**src/rtl/ddr_pkg.sv**
```systemverilog
// Shared constants and state encoding for the cache-line to DDR UI adapter.
package ddr_pkg;

    localparam logic [2:0] CMD_WRITE  = 3'b000;
    localparam logic [2:0] CMD_READ   = 3'b001;
    localparam int         LINE_BYTES = 64;
    localparam int         BEAT_BYTES = 16;
    localparam int         BEATS      = 4;

    typedef enum logic [2:0] {
        ST_IDLE,
        ST_WRITE,
        ST_READ,
        ST_RWAIT,
        ST_ACK
    } state_t;

endpackage

```
**src/rtl/ddr_line_adapter.sv**
```systemverilog
// Wishbone line slave -> four 128-bit DDR UI commands; write ack 5 cycles after request at full rate.
// Commands and write beats each hold until their own rdy; one line outstanding, one ack pulse per line.
module ddr_line_adapter
    import ddr_pkg::*;
#(
    parameter int ADDR_WIDTH = 28,
    parameter int BEATS      = 4
) (
    input  logic                    clkDDR,
    input  logic                    rstn,
    input  logic [31:0]             ws_addr,
    input  logic [LINE_BYTES*8-1:0] ws_din,
    output logic [LINE_BYTES*8-1:0] ws_dout,
    input  logic [LINE_BYTES-1:0]   ws_dm,
    input  logic                    ws_cyc,
    input  logic                    ws_stb,
    input  logic                    ws_we,
    output logic                    ws_ack,
    input  logic                    init_calib_complete,
    output logic [ADDR_WIDTH-1:0]   app_addr,
    output logic [2:0]              app_cmd,
    output logic                    app_en,
    input  logic                    app_rdy,
    output logic [BEAT_BYTES*8-1:0] app_wdf_data,
    output logic [BEAT_BYTES-1:0]   app_wdf_mask,
    output logic                    app_wdf_wren,
    output logic                    app_wdf_end,
    input  logic                    app_wdf_rdy,
    input  logic [BEAT_BYTES*8-1:0] app_rd_data,
    input  logic                    app_rd_data_valid
);

    localparam int         BW      = BEAT_BYTES * 8;
    localparam int         MW      = BEAT_BYTES;
    localparam logic [2:0] N_BEATS = 3'(BEATS);

    state_t                  r_state, w_state_nxt;
    logic [2:0]              r_cmd_cnt, r_wdf_cnt, r_rd_cnt;
    logic [2:0]              w_cmd_cnt_nxt, w_wdf_cnt_nxt, w_rd_cnt_nxt;
    logic [ADDR_WIDTH-7:0]   r_line, w_line_nxt;
    logic                    r_we, w_we_nxt;
    logic [LINE_BYTES*8-1:0] r_din, w_din_nxt;
    logic [LINE_BYTES-1:0]   r_dm, w_dm_nxt;
    logic                    w_hit, w_cmd_acc, w_wdf_acc, w_capture, w_issuing;
    logic                    w_unused;

    assign w_unused    = ^{ws_addr[31:ADDR_WIDTH], ws_addr[5:0]};
    assign app_wdf_end = app_wdf_wren;

    assign w_hit     = (r_state == ST_IDLE) & ws_cyc & ws_stb & init_calib_complete;
    assign w_cmd_acc = app_en & app_rdy;
    assign w_wdf_acc = app_wdf_wren & app_wdf_rdy;
    assign w_capture = app_rd_data_valid & (r_rd_cnt != N_BEATS) &
                       ((r_state == ST_READ) | (r_state == ST_RWAIT));
    assign w_issuing = (w_state_nxt == ST_WRITE) | (w_state_nxt == ST_READ);

    always_comb begin
        w_state_nxt   = r_state;
        w_line_nxt    = r_line;
        w_we_nxt      = r_we;
        w_din_nxt     = r_din;
        w_dm_nxt      = r_dm;
        w_cmd_cnt_nxt = r_cmd_cnt + {2'b00, w_cmd_acc};
        w_wdf_cnt_nxt = r_wdf_cnt + {2'b00, w_wdf_acc};
        w_rd_cnt_nxt  = r_rd_cnt + {2'b00, w_capture};
        case (r_state)
            ST_IDLE: begin
                w_cmd_cnt_nxt = '0;
                w_wdf_cnt_nxt = '0;
                w_rd_cnt_nxt  = '0;
                if (w_hit) begin
                    w_line_nxt  = ws_addr[ADDR_WIDTH-1:6];
                    w_we_nxt    = ws_we;
                    w_din_nxt   = ws_din;
                    w_dm_nxt    = ws_dm;
                    w_state_nxt = ws_we ? ST_WRITE : ST_READ;
                end
            end
            ST_WRITE: begin
                if (w_cmd_cnt_nxt == N_BEATS && w_wdf_cnt_nxt == N_BEATS)
                    w_state_nxt = ST_ACK;
            end
            ST_READ: begin
                if (w_cmd_cnt_nxt == N_BEATS)
                    w_state_nxt = ST_RWAIT;
            end
            ST_RWAIT: begin
                if (w_rd_cnt_nxt == N_BEATS)
                    w_state_nxt = ST_ACK;
            end
            ST_ACK: begin
                w_cmd_cnt_nxt = '0;
                w_wdf_cnt_nxt = '0;
                w_rd_cnt_nxt  = '0;
                w_state_nxt   = ST_IDLE;
            end
            default: w_state_nxt = ST_IDLE;
        endcase
    end

    always_ff @(posedge clkDDR or negedge rstn) begin
        if (!rstn) begin
            r_state   <= ST_IDLE;
            r_cmd_cnt <= '0;
            r_wdf_cnt <= '0;
            r_rd_cnt  <= '0;
            r_line    <= '0;
            r_we      <= 1'b0;
            r_din     <= '0;
            r_dm      <= '0;
        end else begin
            r_state   <= w_state_nxt;
            r_cmd_cnt <= w_cmd_cnt_nxt;
            r_wdf_cnt <= w_wdf_cnt_nxt;
            r_rd_cnt  <= w_rd_cnt_nxt;
            r_line    <= w_line_nxt;
            r_we      <= w_we_nxt;
            r_din     <= w_din_nxt;
            r_dm      <= w_dm_nxt;
        end
    end

    // Outputs are registered from next-state counters so the following beat appears right after acceptance.
    always_ff @(posedge clkDDR or negedge rstn) begin
        if (!rstn) begin
            ws_ack       <= 1'b0;
            ws_dout      <= '0;
            app_en       <= 1'b0;
            app_addr     <= '0;
            app_cmd      <= '0;
            app_wdf_wren <= 1'b0;
            app_wdf_data <= '0;
            app_wdf_mask <= '0;
        end else begin
            ws_ack       <= (w_state_nxt == ST_ACK);
            app_en       <= w_issuing && (w_cmd_cnt_nxt != N_BEATS);
            app_wdf_wren <= (w_state_nxt == ST_WRITE) && (w_wdf_cnt_nxt != N_BEATS);
            if (w_issuing) begin
                app_addr     <= ADDR_WIDTH'({w_line_nxt, w_cmd_cnt_nxt[1:0], 3'b000});
                app_cmd      <= w_we_nxt ? CMD_WRITE : CMD_READ;
                app_wdf_data <= w_din_nxt[BW*int'(w_wdf_cnt_nxt[1:0]) +: BW];
                app_wdf_mask <= ~w_dm_nxt[MW*int'(w_wdf_cnt_nxt[1:0]) +: MW];
            end
            if (w_capture)
                ws_dout[BW*int'(r_rd_cnt[1:0]) +: BW] <= app_rd_data;
        end
    end

endmodule

```
**config.mk**
```make
export PLATFORM = asap7
export DESIGN_NAME = ddr_line_adapter
export DESIGN_NICKNAME = d
export VERILOG_FILES = /design/src/rtl/ddr_pkg.sv /design/src/rtl/ddr_line_adapter.sv
export SDC_FILE = /design/constraint.sdc
export NUM_CORES = 2
export LEC_CHECK = 0
export BUFFER_PORTS_ARGS = -buffer_cell BUFx4_ASAP7_75t_R
export CORE_AREA = 2 2 47.6 47.8
export CORNER = TC
export CTS_BUF_LIST = BUFx4_ASAP7_75t_R BUFx8_ASAP7_75t_R
export DETAILED_ROUTE_END_ITERATION = 8
export DIE_AREA = 0 0 49.6 49.8
export GPL_TIMING_DRIVEN = 0
export PLACE_DENSITY = 0.67
export SLEW_MARGIN = 25
export SYNTH_ARGS = -nofsm -noshare
export SYNTH_HDL_FRONTEND = slang
export SYNTH_SLANG_ARGS = --single-unit
```
**constraint.sdc**
```tcl
# times in ps, capacitances in fF
create_clock -name clkDDR -period 840 [get_ports clkDDR]
set_input_delay 126 -clock clkDDR [delete_from_list [all_inputs] [get_ports clkDDR]]
set_output_delay 126 -clock clkDDR [all_outputs]
set_load 0.5 [all_outputs]
```
**asap7_excerpts/config.mk**
```make
# Some lines of asap7/config.mk
# A value set with ?= is a default, which the design's own settings replace.
export DONT_USE_CELLS          = *x1p*_ASAP7* *xp*_ASAP7*
export DONT_USE_CELLS          += SDF* ICG*
export IO_PLACER_H             ?= M4
export IO_PLACER_V             ?= M5
export PLACE_DENSITY ?= 0.60
export MIN_ROUTING_LAYER       ?= M2
export MIN_CLK_ROUTING_LAYER   ?= M4
export MAX_ROUTING_LAYER       ?= M7
```
**asap7_excerpts/tech.lef**
```lef
# Some lines of asap7/lef/asap7_tech_1x_201209.lef
LAYER M1
  TYPE ROUTING ;
  DIRECTION VERTICAL ;
  PITCH 0.036 ;
  WIDTH 0.018 ;
END M1
LAYER M2
  TYPE ROUTING ;
  DIRECTION HORIZONTAL ;
  WIDTH 0.018 ;
  PITCH 0.045 0.036 ;
END M2
LAYER M3
  TYPE ROUTING ;
  DIRECTION VERTICAL ;
  PITCH 0.036 ;
  WIDTH 0.018 ;
END M3
LAYER M4
  TYPE ROUTING ;
  DIRECTION HORIZONTAL ;
  PITCH 0.048 ;
  WIDTH 0.024 ;
END M4
LAYER M5
  TYPE ROUTING ;
  DIRECTION VERTICAL ;
  PITCH 0.048 ;
  WIDTH 0.024 ;
END M5
LAYER M6
  TYPE ROUTING ;
  DIRECTION HORIZONTAL ;
  PITCH 0.064 ;
  WIDTH 0.032 ;
END M6
LAYER M7
  TYPE ROUTING ;
  DIRECTION VERTICAL ;
  PITCH 0.064 ;
  WIDTH 0.032 ;
  TYPE ROUTING ;
  DIRECTION VERTICAL ;
END M7
# Some lines of asap7/lef/asap7sc7p5t_28_R_1x_220121a.lef
SITE asap7sc7p5t
  CLASS CORE ;
  SIZE 0.054 BY 0.270 ;
END asap7sc7p5t
```
**asap7_excerpts/setRC.tcl**
```tcl
# Some lines of asap7/setRC.tcl
# Resistance in kohm and capacitance in fF, per um of wire. Final timing uses extracted values instead.
set_layer_rc -layer M2 -resistance 4.62311E-02 -capacitance 1.84542E-01
set_layer_rc -layer M3 -resistance 3.63251E-02 -capacitance 1.53955E-01
set_layer_rc -layer M4 -resistance 2.03083E-02 -capacitance 1.89434E-01
set_layer_rc -layer M5 -resistance 1.93005E-02 -capacitance 1.71593E-01
set_layer_rc -layer M6 -resistance 1.18619E-02 -capacitance 1.76146E-01
set_layer_rc -layer M7 -resistance 1.25311E-02 -capacitance 1.47030E-01
set_wire_rc -signal -resistance 3.23151E-02 -capacitance 1.73323E-01
set_wire_rc -clock -resistance 5.13971E-02 -capacitance 1.44549E-01
```
**asap7_excerpts/cells.lib**
```liberty
/* Parts of the Liberty data used for synthesis and timing (excerpt, values as in the source).
   Cells: for some kinds of gate, the type with the most instances after synthesis. It also covers
   part of the worst setup path after synthesis. Delay tables are given for some arcs of that path.
   Where several tables fit an arc's edges, the slowest sets its delay; tables that set no delay on
   this path are left out. The other tables are samples, cut to their first index points. All files
   have the units and conditions of the first. Everything else is left out. */
/* asap7/lib/NLDM/asap7sc7p5t_AO_RVT_TT_nldm_211120.lib.gz */
library (asap7sc7p5t_AO_RVT_TT_nldm_211120) {
  delay_model : table_lookup;
  capacitive_load_unit (1,ff);
  leakage_power_unit : "1pW";
  time_unit : "1ps";
  voltage_unit : "1V";
  input_threshold_pct_fall : 50;
  input_threshold_pct_rise : 50;
  nom_temperature : 25;
  nom_voltage : 0.7;
  output_threshold_pct_fall : 50;
  output_threshold_pct_rise : 50;
  slew_lower_threshold_pct_fall : 10;
  slew_lower_threshold_pct_rise : 10;
  slew_upper_threshold_pct_fall : 90;
  slew_upper_threshold_pct_rise : 90;
  operating_conditions (PVT_0P7V_25C) {
    process : 1;
    temperature : 25;
    voltage : 0.7;
  }
  lu_table_template (delay_template_7x7_x1) {
    variable_1 : input_net_transition;
    variable_2 : total_output_net_capacitance;
  }
  cell (AO21x1_ASAP7_75t_R) {
    area : 0.08748;
    leakage_power () {
      value : 121.333;
    }
    pin (Y) {
      direction : output;
      function : "(A1 * A2) + (B)";
    }
    pin (A1) {
      direction : input;
      capacitance : 0.556025;
    }
    pin (A2) {
      direction : input;
      capacitance : 0.57002;
    }
    pin (B) {
      direction : input;
      capacitance : 0.570737;
    }
  }
  cell (AO22x1_ASAP7_75t_R) {
    area : 0.13122;
    pin (Y) {
      direction : output;
      function : "(A1 * A2) + (B1 * B2)";
      timing () {
        related_pin : "A2";
        timing_sense : positive_unate;
        timing_type : combinational;
        when : "(A1 * !B1 * B2)";
        cell_fall (delay_template_7x7_x1) {
          index_1 ("5, 10, 20, 40, 80, 160, 320");
          index_2 ("0.72, 1.44, 2.88, 5.76, 11.52, 23.04, 46.08");
          values ( \
            "24.6323, 27.9206, 33.4818, 43.4016, 62.3193, 99.7358, 174.408", \
            "25.9338, 29.2303, 34.7925, 44.7076, 63.6416, 101.052, 175.727", \
            "28.4602, 31.7514, 37.3044, 47.2242, 66.1503, 103.579, 178.246", \
            "33.1199, 36.4404, 42.009, 51.9791, 70.92, 108.338, 183.011", \
            "40.1289, 43.6502, 49.4464, 59.5802, 78.6168, 116.007, 190.679", \
            "49.9659, 53.7622, 59.8426, 70.2551, 89.4454, 127.023, 201.68", \
            "64.1921, 68.4872, 75.052, 85.9262, 105.266, 142.701, 217.482" \
          );
        }
      }
    }
    pin (A1) {
      direction : input;
      capacitance : 0.373286;
    }
    pin (A2) {
      direction : input;
      capacitance : 0.408576;
    }
    pin (B1) {
      direction : input;
      capacitance : 0.396932;
    }
    pin (B2) {
      direction : input;
      capacitance : 0.423442;
    }
  }
}
/* asap7/lib/NLDM/asap7sc7p5t_INVBUF_RVT_TT_nldm_220122.lib.gz */
library (asap7sc7p5t_INVBUF_RVT_TT_nldm_211120) {
  lu_table_template (delay_template_7x7_x1) {
    variable_1 : input_net_transition;
    variable_2 : total_output_net_capacitance;
  }
  cell (BUFx3_ASAP7_75t_R) {
    area : 0.08748;
    pin (Y) {
      direction : output;
      function : "A";
      timing () {
        related_pin : "A";
        timing_sense : positive_unate;
        timing_type : combinational;
        cell_rise (delay_template_7x7_x1) {
          index_1 ("5, 10, 20, 40, 80, 160, 320");
          index_2 ("1.44, 2.88, 5.76, 11.52, 23.04, 46.08, 92.16");
          values ( \
            "15.3359, 17.743, 21.9643, 29.8402, 45.2127, 75.7325, 136.685", \
            "17.108, 19.5031, 23.7218, 31.6066, 46.9681, 77.5072, 138.462", \
            "20.3993, 22.7706, 26.961, 34.7612, 50.1283, 80.6707, 141.619", \
            "25.6271, 28.069, 32.3295, 40.228, 55.5787, 85.9752, 146.954", \
            "32.6833, 35.2581, 39.5581, 47.4627, 62.842, 93.3083, 154.336", \
            "41.9449, 44.8229, 49.3642, 57.2867, 72.6131, 103.187, 164.469", \
            "53.6869, 56.99, 62.0785, 70.2437, 85.4655, 115.86, 176.886" \
          );
        }
      }
    }
    pin (A) {
      direction : input;
      capacitance : 0.62959;
    }
  }
  cell (INVx1_ASAP7_75t_R) {
    area : 0.04374;
    leakage_power () {
      value : 51.1588;
    }
    pin (Y) {
      direction : output;
      function : "!A";
      timing () {
        related_pin : "A";
        timing_sense : negative_unate;
        timing_type : combinational;
        cell_fall (delay_template_7x7_x1) {
          index_1 ("5, 10, 20, 40, 80, 160, 320");
          index_2 ("0.72, 1.44, 2.88, 5.76, 11.52, 23.04, 46.08");
          values ( \
            "6.00518, 8.39622, 13.0781, 22.4237, 41.1426, 78.379, 153.031", \
            "7.71302, 10.1596, 14.8368, 24.1492, 42.761, 80.0613, 154.617", \
            "10.1061, 13.3743, 18.4017, 27.697, 46.399, 83.5346, 158.105", \
            "13.269, 17.8226, 24.5832, 35.049, 53.655, 90.7296, 165.181", \
            "17.3575, 23.7179, 33.1966, 47.1425, 68.0362, 105.158, 179.514", \
            "22.5185, 31.2389, 44.3655, 63.7283, 92.1292, 134.491, 208.906", \
            "28.6074, 40.4989, 58.5851, 85.3283, 124.678, 182.428, 267.697" \
          );
        }
      }
    }
    pin (A) {
      direction : input;
      capacitance : 0.619928;
    }
  }
}
/* asap7/lib/NLDM/asap7sc7p5t_OA_RVT_TT_nldm_211120.lib.gz */
library (asap7sc7p5t_OA_RVT_TT_nldm_211120) {
  cell (OA21x2_ASAP7_75t_R) {
    area : 0.10206;
    leakage_power () {
      value : 177.822;
    }
    pin (Y) {
      direction : output;
      function : "(A1 * B) + (A2 * B)";
    }
    pin (A1) {
      direction : input;
      capacitance : 0.554684;
    }
    pin (A2) {
      direction : input;
      capacitance : 0.584891;
    }
    pin (B) {
      direction : input;
      capacitance : 0.572654;
    }
  }
}
/* asap7/lib/NLDM/asap7sc7p5t_SEQ_RVT_TT_nldm_220123.lib */
library (asap7sc7p5t_SEQ_RVT_TT_nldm_220123) {
  power_lut_template (passive_power_template_7x1) {
    variable_1 : input_transition_time;
  }
  cell (DFFASRHQNx1_ASAP7_75t_R) {
    area : 0.37908;
    leakage_power () {
      value : 288.555;
    }
    pin (QN) {
      direction : output;
      function : "IQN";
    }
    pin (CLK) {
      direction : input;
      capacitance : 0.462899;
      internal_power () {
        when : "(!D * !RESETN * !SETN * !QN)";
        rise_power (passive_power_template_7x1) {
          index_1 ("5, 10, 20");
          values ( \
            "0.267014, 0.264108, 0.259228" \
          );
        }
      }
    }
    pin (D) {
      direction : input;
      capacitance : 0.561679;
    }
    pin (RESETN) {
      direction : input;
      capacitance : 0.73979;
    }
    pin (SETN) {
      direction : input;
      capacitance : 1.07945;
    }
    ff (IQN,IQNN) {
      clear : "!SETN";
      clocked_on : "CLK";
      next_state : "!D";
      preset : "!RESETN";
    }
  }
}
```
Use of the excerpt's cells after synthesis:

Instances and area
* DFFASRHQNx1: count 1294, area 490.530 um2
* INVx1: count 995, area 43.521 um2
* AO21x1: count 919, area 80.394 um2
* OA21x2: count 591, area 60.317 um2
* AO22x1: count 143, area 18.764 um2
* BUFx3: count 27, area 2.362 um2
* other types (27): count 1621, area 148.104 um2
* total: count 5590, area 843.992 um2

Worst setup path after synthesis, arc by arc:

No wires, ideal clock.

* path type: input to register
* input arrival: 126.0 ps

Arcs
* INVx1: pins A -> Y, edges rise -> fall, input slew 0.0 ps, fanout 3, load 2.20 fF, cell delay 9.1 ps
* OR5x1: pins A -> Y, edges fall -> fall, input slew 16.0 ps, fanout 3, load 2.05 fF, cell delay 46.4 ps
* AO22x1: pins A2 -> Y, edges fall -> fall, input slew 26.0 ps, fanout 4, load 2.80 fF, cell delay 38.4 ps
* AOI221x1: pins B1 -> Y, edges fall -> rise, input slew 24.6 ps, fanout 7, load 3.84 fF, cell delay 36.4 ps
* BUFx2: pins A -> Y, edges rise -> rise, input slew 58.2 ps, fanout 10, load 5.47 fF, cell delay 39.9 ps
* BUFx3: pins A -> Y, edges rise -> rise, input slew 28.7 ps, fanout 10, load 11.00 fF, cell delay 36.4 ps
* NAND2x1: pins B -> Y, edges rise -> fall, input slew 36.3 ps, fanout 1, load 1.25 fF, cell delay 15.2 ps
* OAI21x1: pins B -> Y, edges fall -> rise, input slew 17.7 ps, fanout 1, load 0.56 fF, cell delay 9.0 ps

* data arrival time: 357.0 ps
* data required time: 811.7 ps
* slack: 454.7 ps

==> results.md <==
- Status: finished clean
- Syn Inst Count: between 5000 and 6000
- Reg2Reg Setup Slack: between 300 and 400 ps
- Wire per inst: 3.512 um
- CTS tree: done
- Post-DP HPWL: around 25 mm
- Setup crit end kind: async pin
- Critical R2R Launch: r_state[2]$_DFF_PN0_
- Setup ws final: approximately 290 ps
- Sequential element share of the synthesized area: 58.12%
- CTS Sinks: between 1000 and 1500
- CP startpoint kind: primary input
- Area of the core: just over 0.002 sq mm
- Buffers and inverters on the worst path: 7
- Pwr dens: between 8000 and 9000 mW/mm^2
- Crit. Startpoint: rstn
- Synth cell count leaders: DFFASRHQNx1 (1294), INVx1 (995), AO21x1 (919), OA21x2 (591), NOR2x1 (522)
- Critical-path cell list: BUFx2, BUFx12, BUFx24, BUFx24, BUFx24, BUFx24, BUFx24
- Min Hold Slack: about 27 ps
- Mapped Area: 844.0 sq um
- CP Class: in2async
- Worst EP arrival: roughly 680 ps
- CTS max path bufs: 3
- Die height: between 40 and 50 um
- Port Buffer Count: 1419
- Routed wire length: approximately 32 mm
- Vias in the first global route: between 50000 and 60000
- DRC: 0
- # IOs: roughly 1400
- Chip Width: a little under 50 um
- Initial Utilization: between 40% and 50%
- Leak: just under 0.8 uW
- Max-cap viol count: 0
- Drt first pass iters: 6
- Vias per cell: about 7.4
- Root Driver: BUFx8
- Initial DRC count: ~1800
- # H-tree levels: 4
- Total GRT Usage: around 15%
- Hold Buf Count CTS: 1
- Post-route cell area: around 0.0011 sq mm
- Overall power: between 8000 and 9000 uW
- Top cells by area, synth: DFFASRHQNx1 (58%), AO21x1 (9.5%), OA21x2 (7.1%)
- Die Footprint: approximately 0.0025 sq mm
- Final setup violation count: 0
- Post-place setup slack: approximately 320 ps
- Gpl congestion: roughly 0.64
- Area growth syn-to-layout: 31.21%
- Antenna diodes: 0
- TritonCTS Buffers: between 150 and 200
- Maximum VDD drop: 2131 uV
- Setup Skew: roughly 11 ps
- Flops & latches, synth: 1294
- Vias: around 67000
- FMAX: about 1800 MHz
- Worst hold path type: in2async
- Synth area leader: DFFASRHQNx1
- Worst path top cell family by delay: buffers and inverters
- Least-Margin Pin Slew: ~280 ps
- Share of the synthesized area in the top cell type: between 50% and 60%
- Row count: 169
- RSZ-0062 raised after global routing: false
- Remaining Overflow, GRT: 0
- Worst-path maximum fanout: 97
- Post-CTS Setup Inserts: 0
- Ys Warns: 1
- Final slew viol count: 0
- Post_cts resized: 0
- Minimum clock period after layout: between 500 and 600 ps
- Hold Vio Cnt, Final: 0
- Seq. cell area: 490.5 sq um
- Top_reg_cell synth: DFFASRHQNx1
- Final cell utilization of the core: a little over half
- Clock slew at reported path FFs: about 14 ps
- CP dominant cell by count: BUFx24
- Cell variety after synth: 33
- Worst skew pair latency: 116 ps
- Fill cells: roughly 11000
- Pin count of the biggest net entering global routing: 103
- Most common cell in the netlist: DFFASRHQNx1
- ANT nets after route: 0
- Max stage delay on crit path: approximately 70 ps
- Syn_area_per_cell: between 0.15 and 0.2 sq um
- Critical Path RT: between 900 and 1000 ps
- Crit share post-route: between 60% and 70%
- Worst path slowest cell: BUFx24
- Nets: approximately 9200
- Multi-input gate area: about 280 sq um
- Placed cell areas: approximately 0.0011 sq mm
- Slew margin rel.: about an eighth
- Asr flop ratio synth: 100.0%
- First-pass GRT wire length: around 43 mm
- Layout cell share with drive strength beyond 1: between 30% and 40%
-- state kept, by name, summed over array words and instances, names as in the netlist, 16 cells and up --
name	cells
ws_dout	512
r_dm	64
app_wdf_data	128
app_wdf_mask	16
r_line	22
app_addr	24
r_din	512
-- worst register-to-register path, stage by stage (launching register included) --
cell	delay, ps
DFFASRHQNx1	85
AND4x1	58
BUFx3	43
AND2x2	34
AOI221x1	58
BUFx3	64
BUFx2	57
AND2x2	28
AO21x2	24
-- final timing paths --
kind,depth (start not counted),end
max in group clkDDR,8,app_wdf_data[86]$_DFFE_PN0P_
min,2,ws_dout[64]$_DFFE_PN0P_
min in group clkDDR,2,ws_dout[58]$_DFFE_PN0P_
min reg2reg,1,r_we$_DFF_PN0_
max reg2reg,8,app_wdf_data[86]$_DFFE_PN0P_
max,7,r_line[12]$_DFF_PN0_
-- power breakdown --
| part | leakage, uW | internal [uW] | switching (uW) |
|---|---|---|---|
| sequential | 0.241 | 3010 | 375 |
| combinational | 0.486 | 2170 | 1760 |
| clock | 0.0546 | 900 | 674 |
-- layer usage --
metal / global-route usage, % / wire [um] / vias to the layer above
M7: 0 / 13 / -
M6: 0 / 15 / 2
M5: 6.127 / 2179 / 18
M4: 9.437 / 5611 / 1149
M3: 28.17 / 14280 / 6353
M2: 30.08 / 9576 / 37090
M1: - / - / 22340
-- logic make-up after synthesis --
| kind of cell | count (synthesis) | synth area share, % |
|---|---|---|
| AOI/OAI and AO/OA | 1871 | 22.38 |
| other | 2 | 0.01037 |
| xor gates and xnor gates | 4 | 0.07601 |
| buffers and inverters | 1381 | 8.603 |
| DFF | 1294 | 58.12 |
| and+or+nand+nor | 1038 | 10.81 |
-- placed cells by master (no fill, tap or decap), types with 2 or more instances in the layout --
cell | Yosys | routed
INVx2 | 1 | 11
NAND2x1 | 329 | 329
INVx3 | 0 | 6
OAI21x1 | 21 | 21
OA21x2 | 591 | 591
BUFx8 | 0 | 194
AO22x1 | 143 | 143
OR5x1 | 2 | 2
AO21x2 | 40 | 40
TIEHIx1 | 1 | 1294
OR2x2 | 2 | 2
INVx4 | 0 | 4
NOR2x1 | 522 | 522
AO221x1 | 145 | 145
XNOR2x2 | 3 | 3
AO32x1 | 3 | 3
AND4x1 | 4 | 4
AND2x2 | 158 | 158
AND3x1 | 14 | 14
BUFx4 | 0 | 1473
BUFx2 | 345 | 346
OR3x1 | 3 | 3
AO211x2 | 2 | 2
INVx1 | 995 | 995
BUFx4f | 13 | 13
BUFx3 | 27 | 27
BUFx24 | 0 | 18
TIELOx1 | 1 | 6
DFFASRHQNx1 | 1294 | 1294
AOI21x1 | 5 | 5
AO21x1 | 919 | 919
-- layout make-up --
class | count | share of cell area [%]
multi-input combinational | 2913 | 25.35
timing repair buffer | 1438 | 13.81
tie | 1300 | 5.135
inverter | 996 | 3.935
clock buffer | 249 | 3.572
clock inverter | 22 | 0.1633
tap | 423 | 1.114
buffer | 385 | 2.621
sequential | 1294 | 44.30
-- metrics by stage --
stage                     std cells  TNS (ps)
final                          9020         0
after global routing           9020         0
after CTS                      9017         0
after detailed placement       8745         0
after global placement         8730   -689914
after floorplan                6888         0
(Power assumes the default switching activity.)
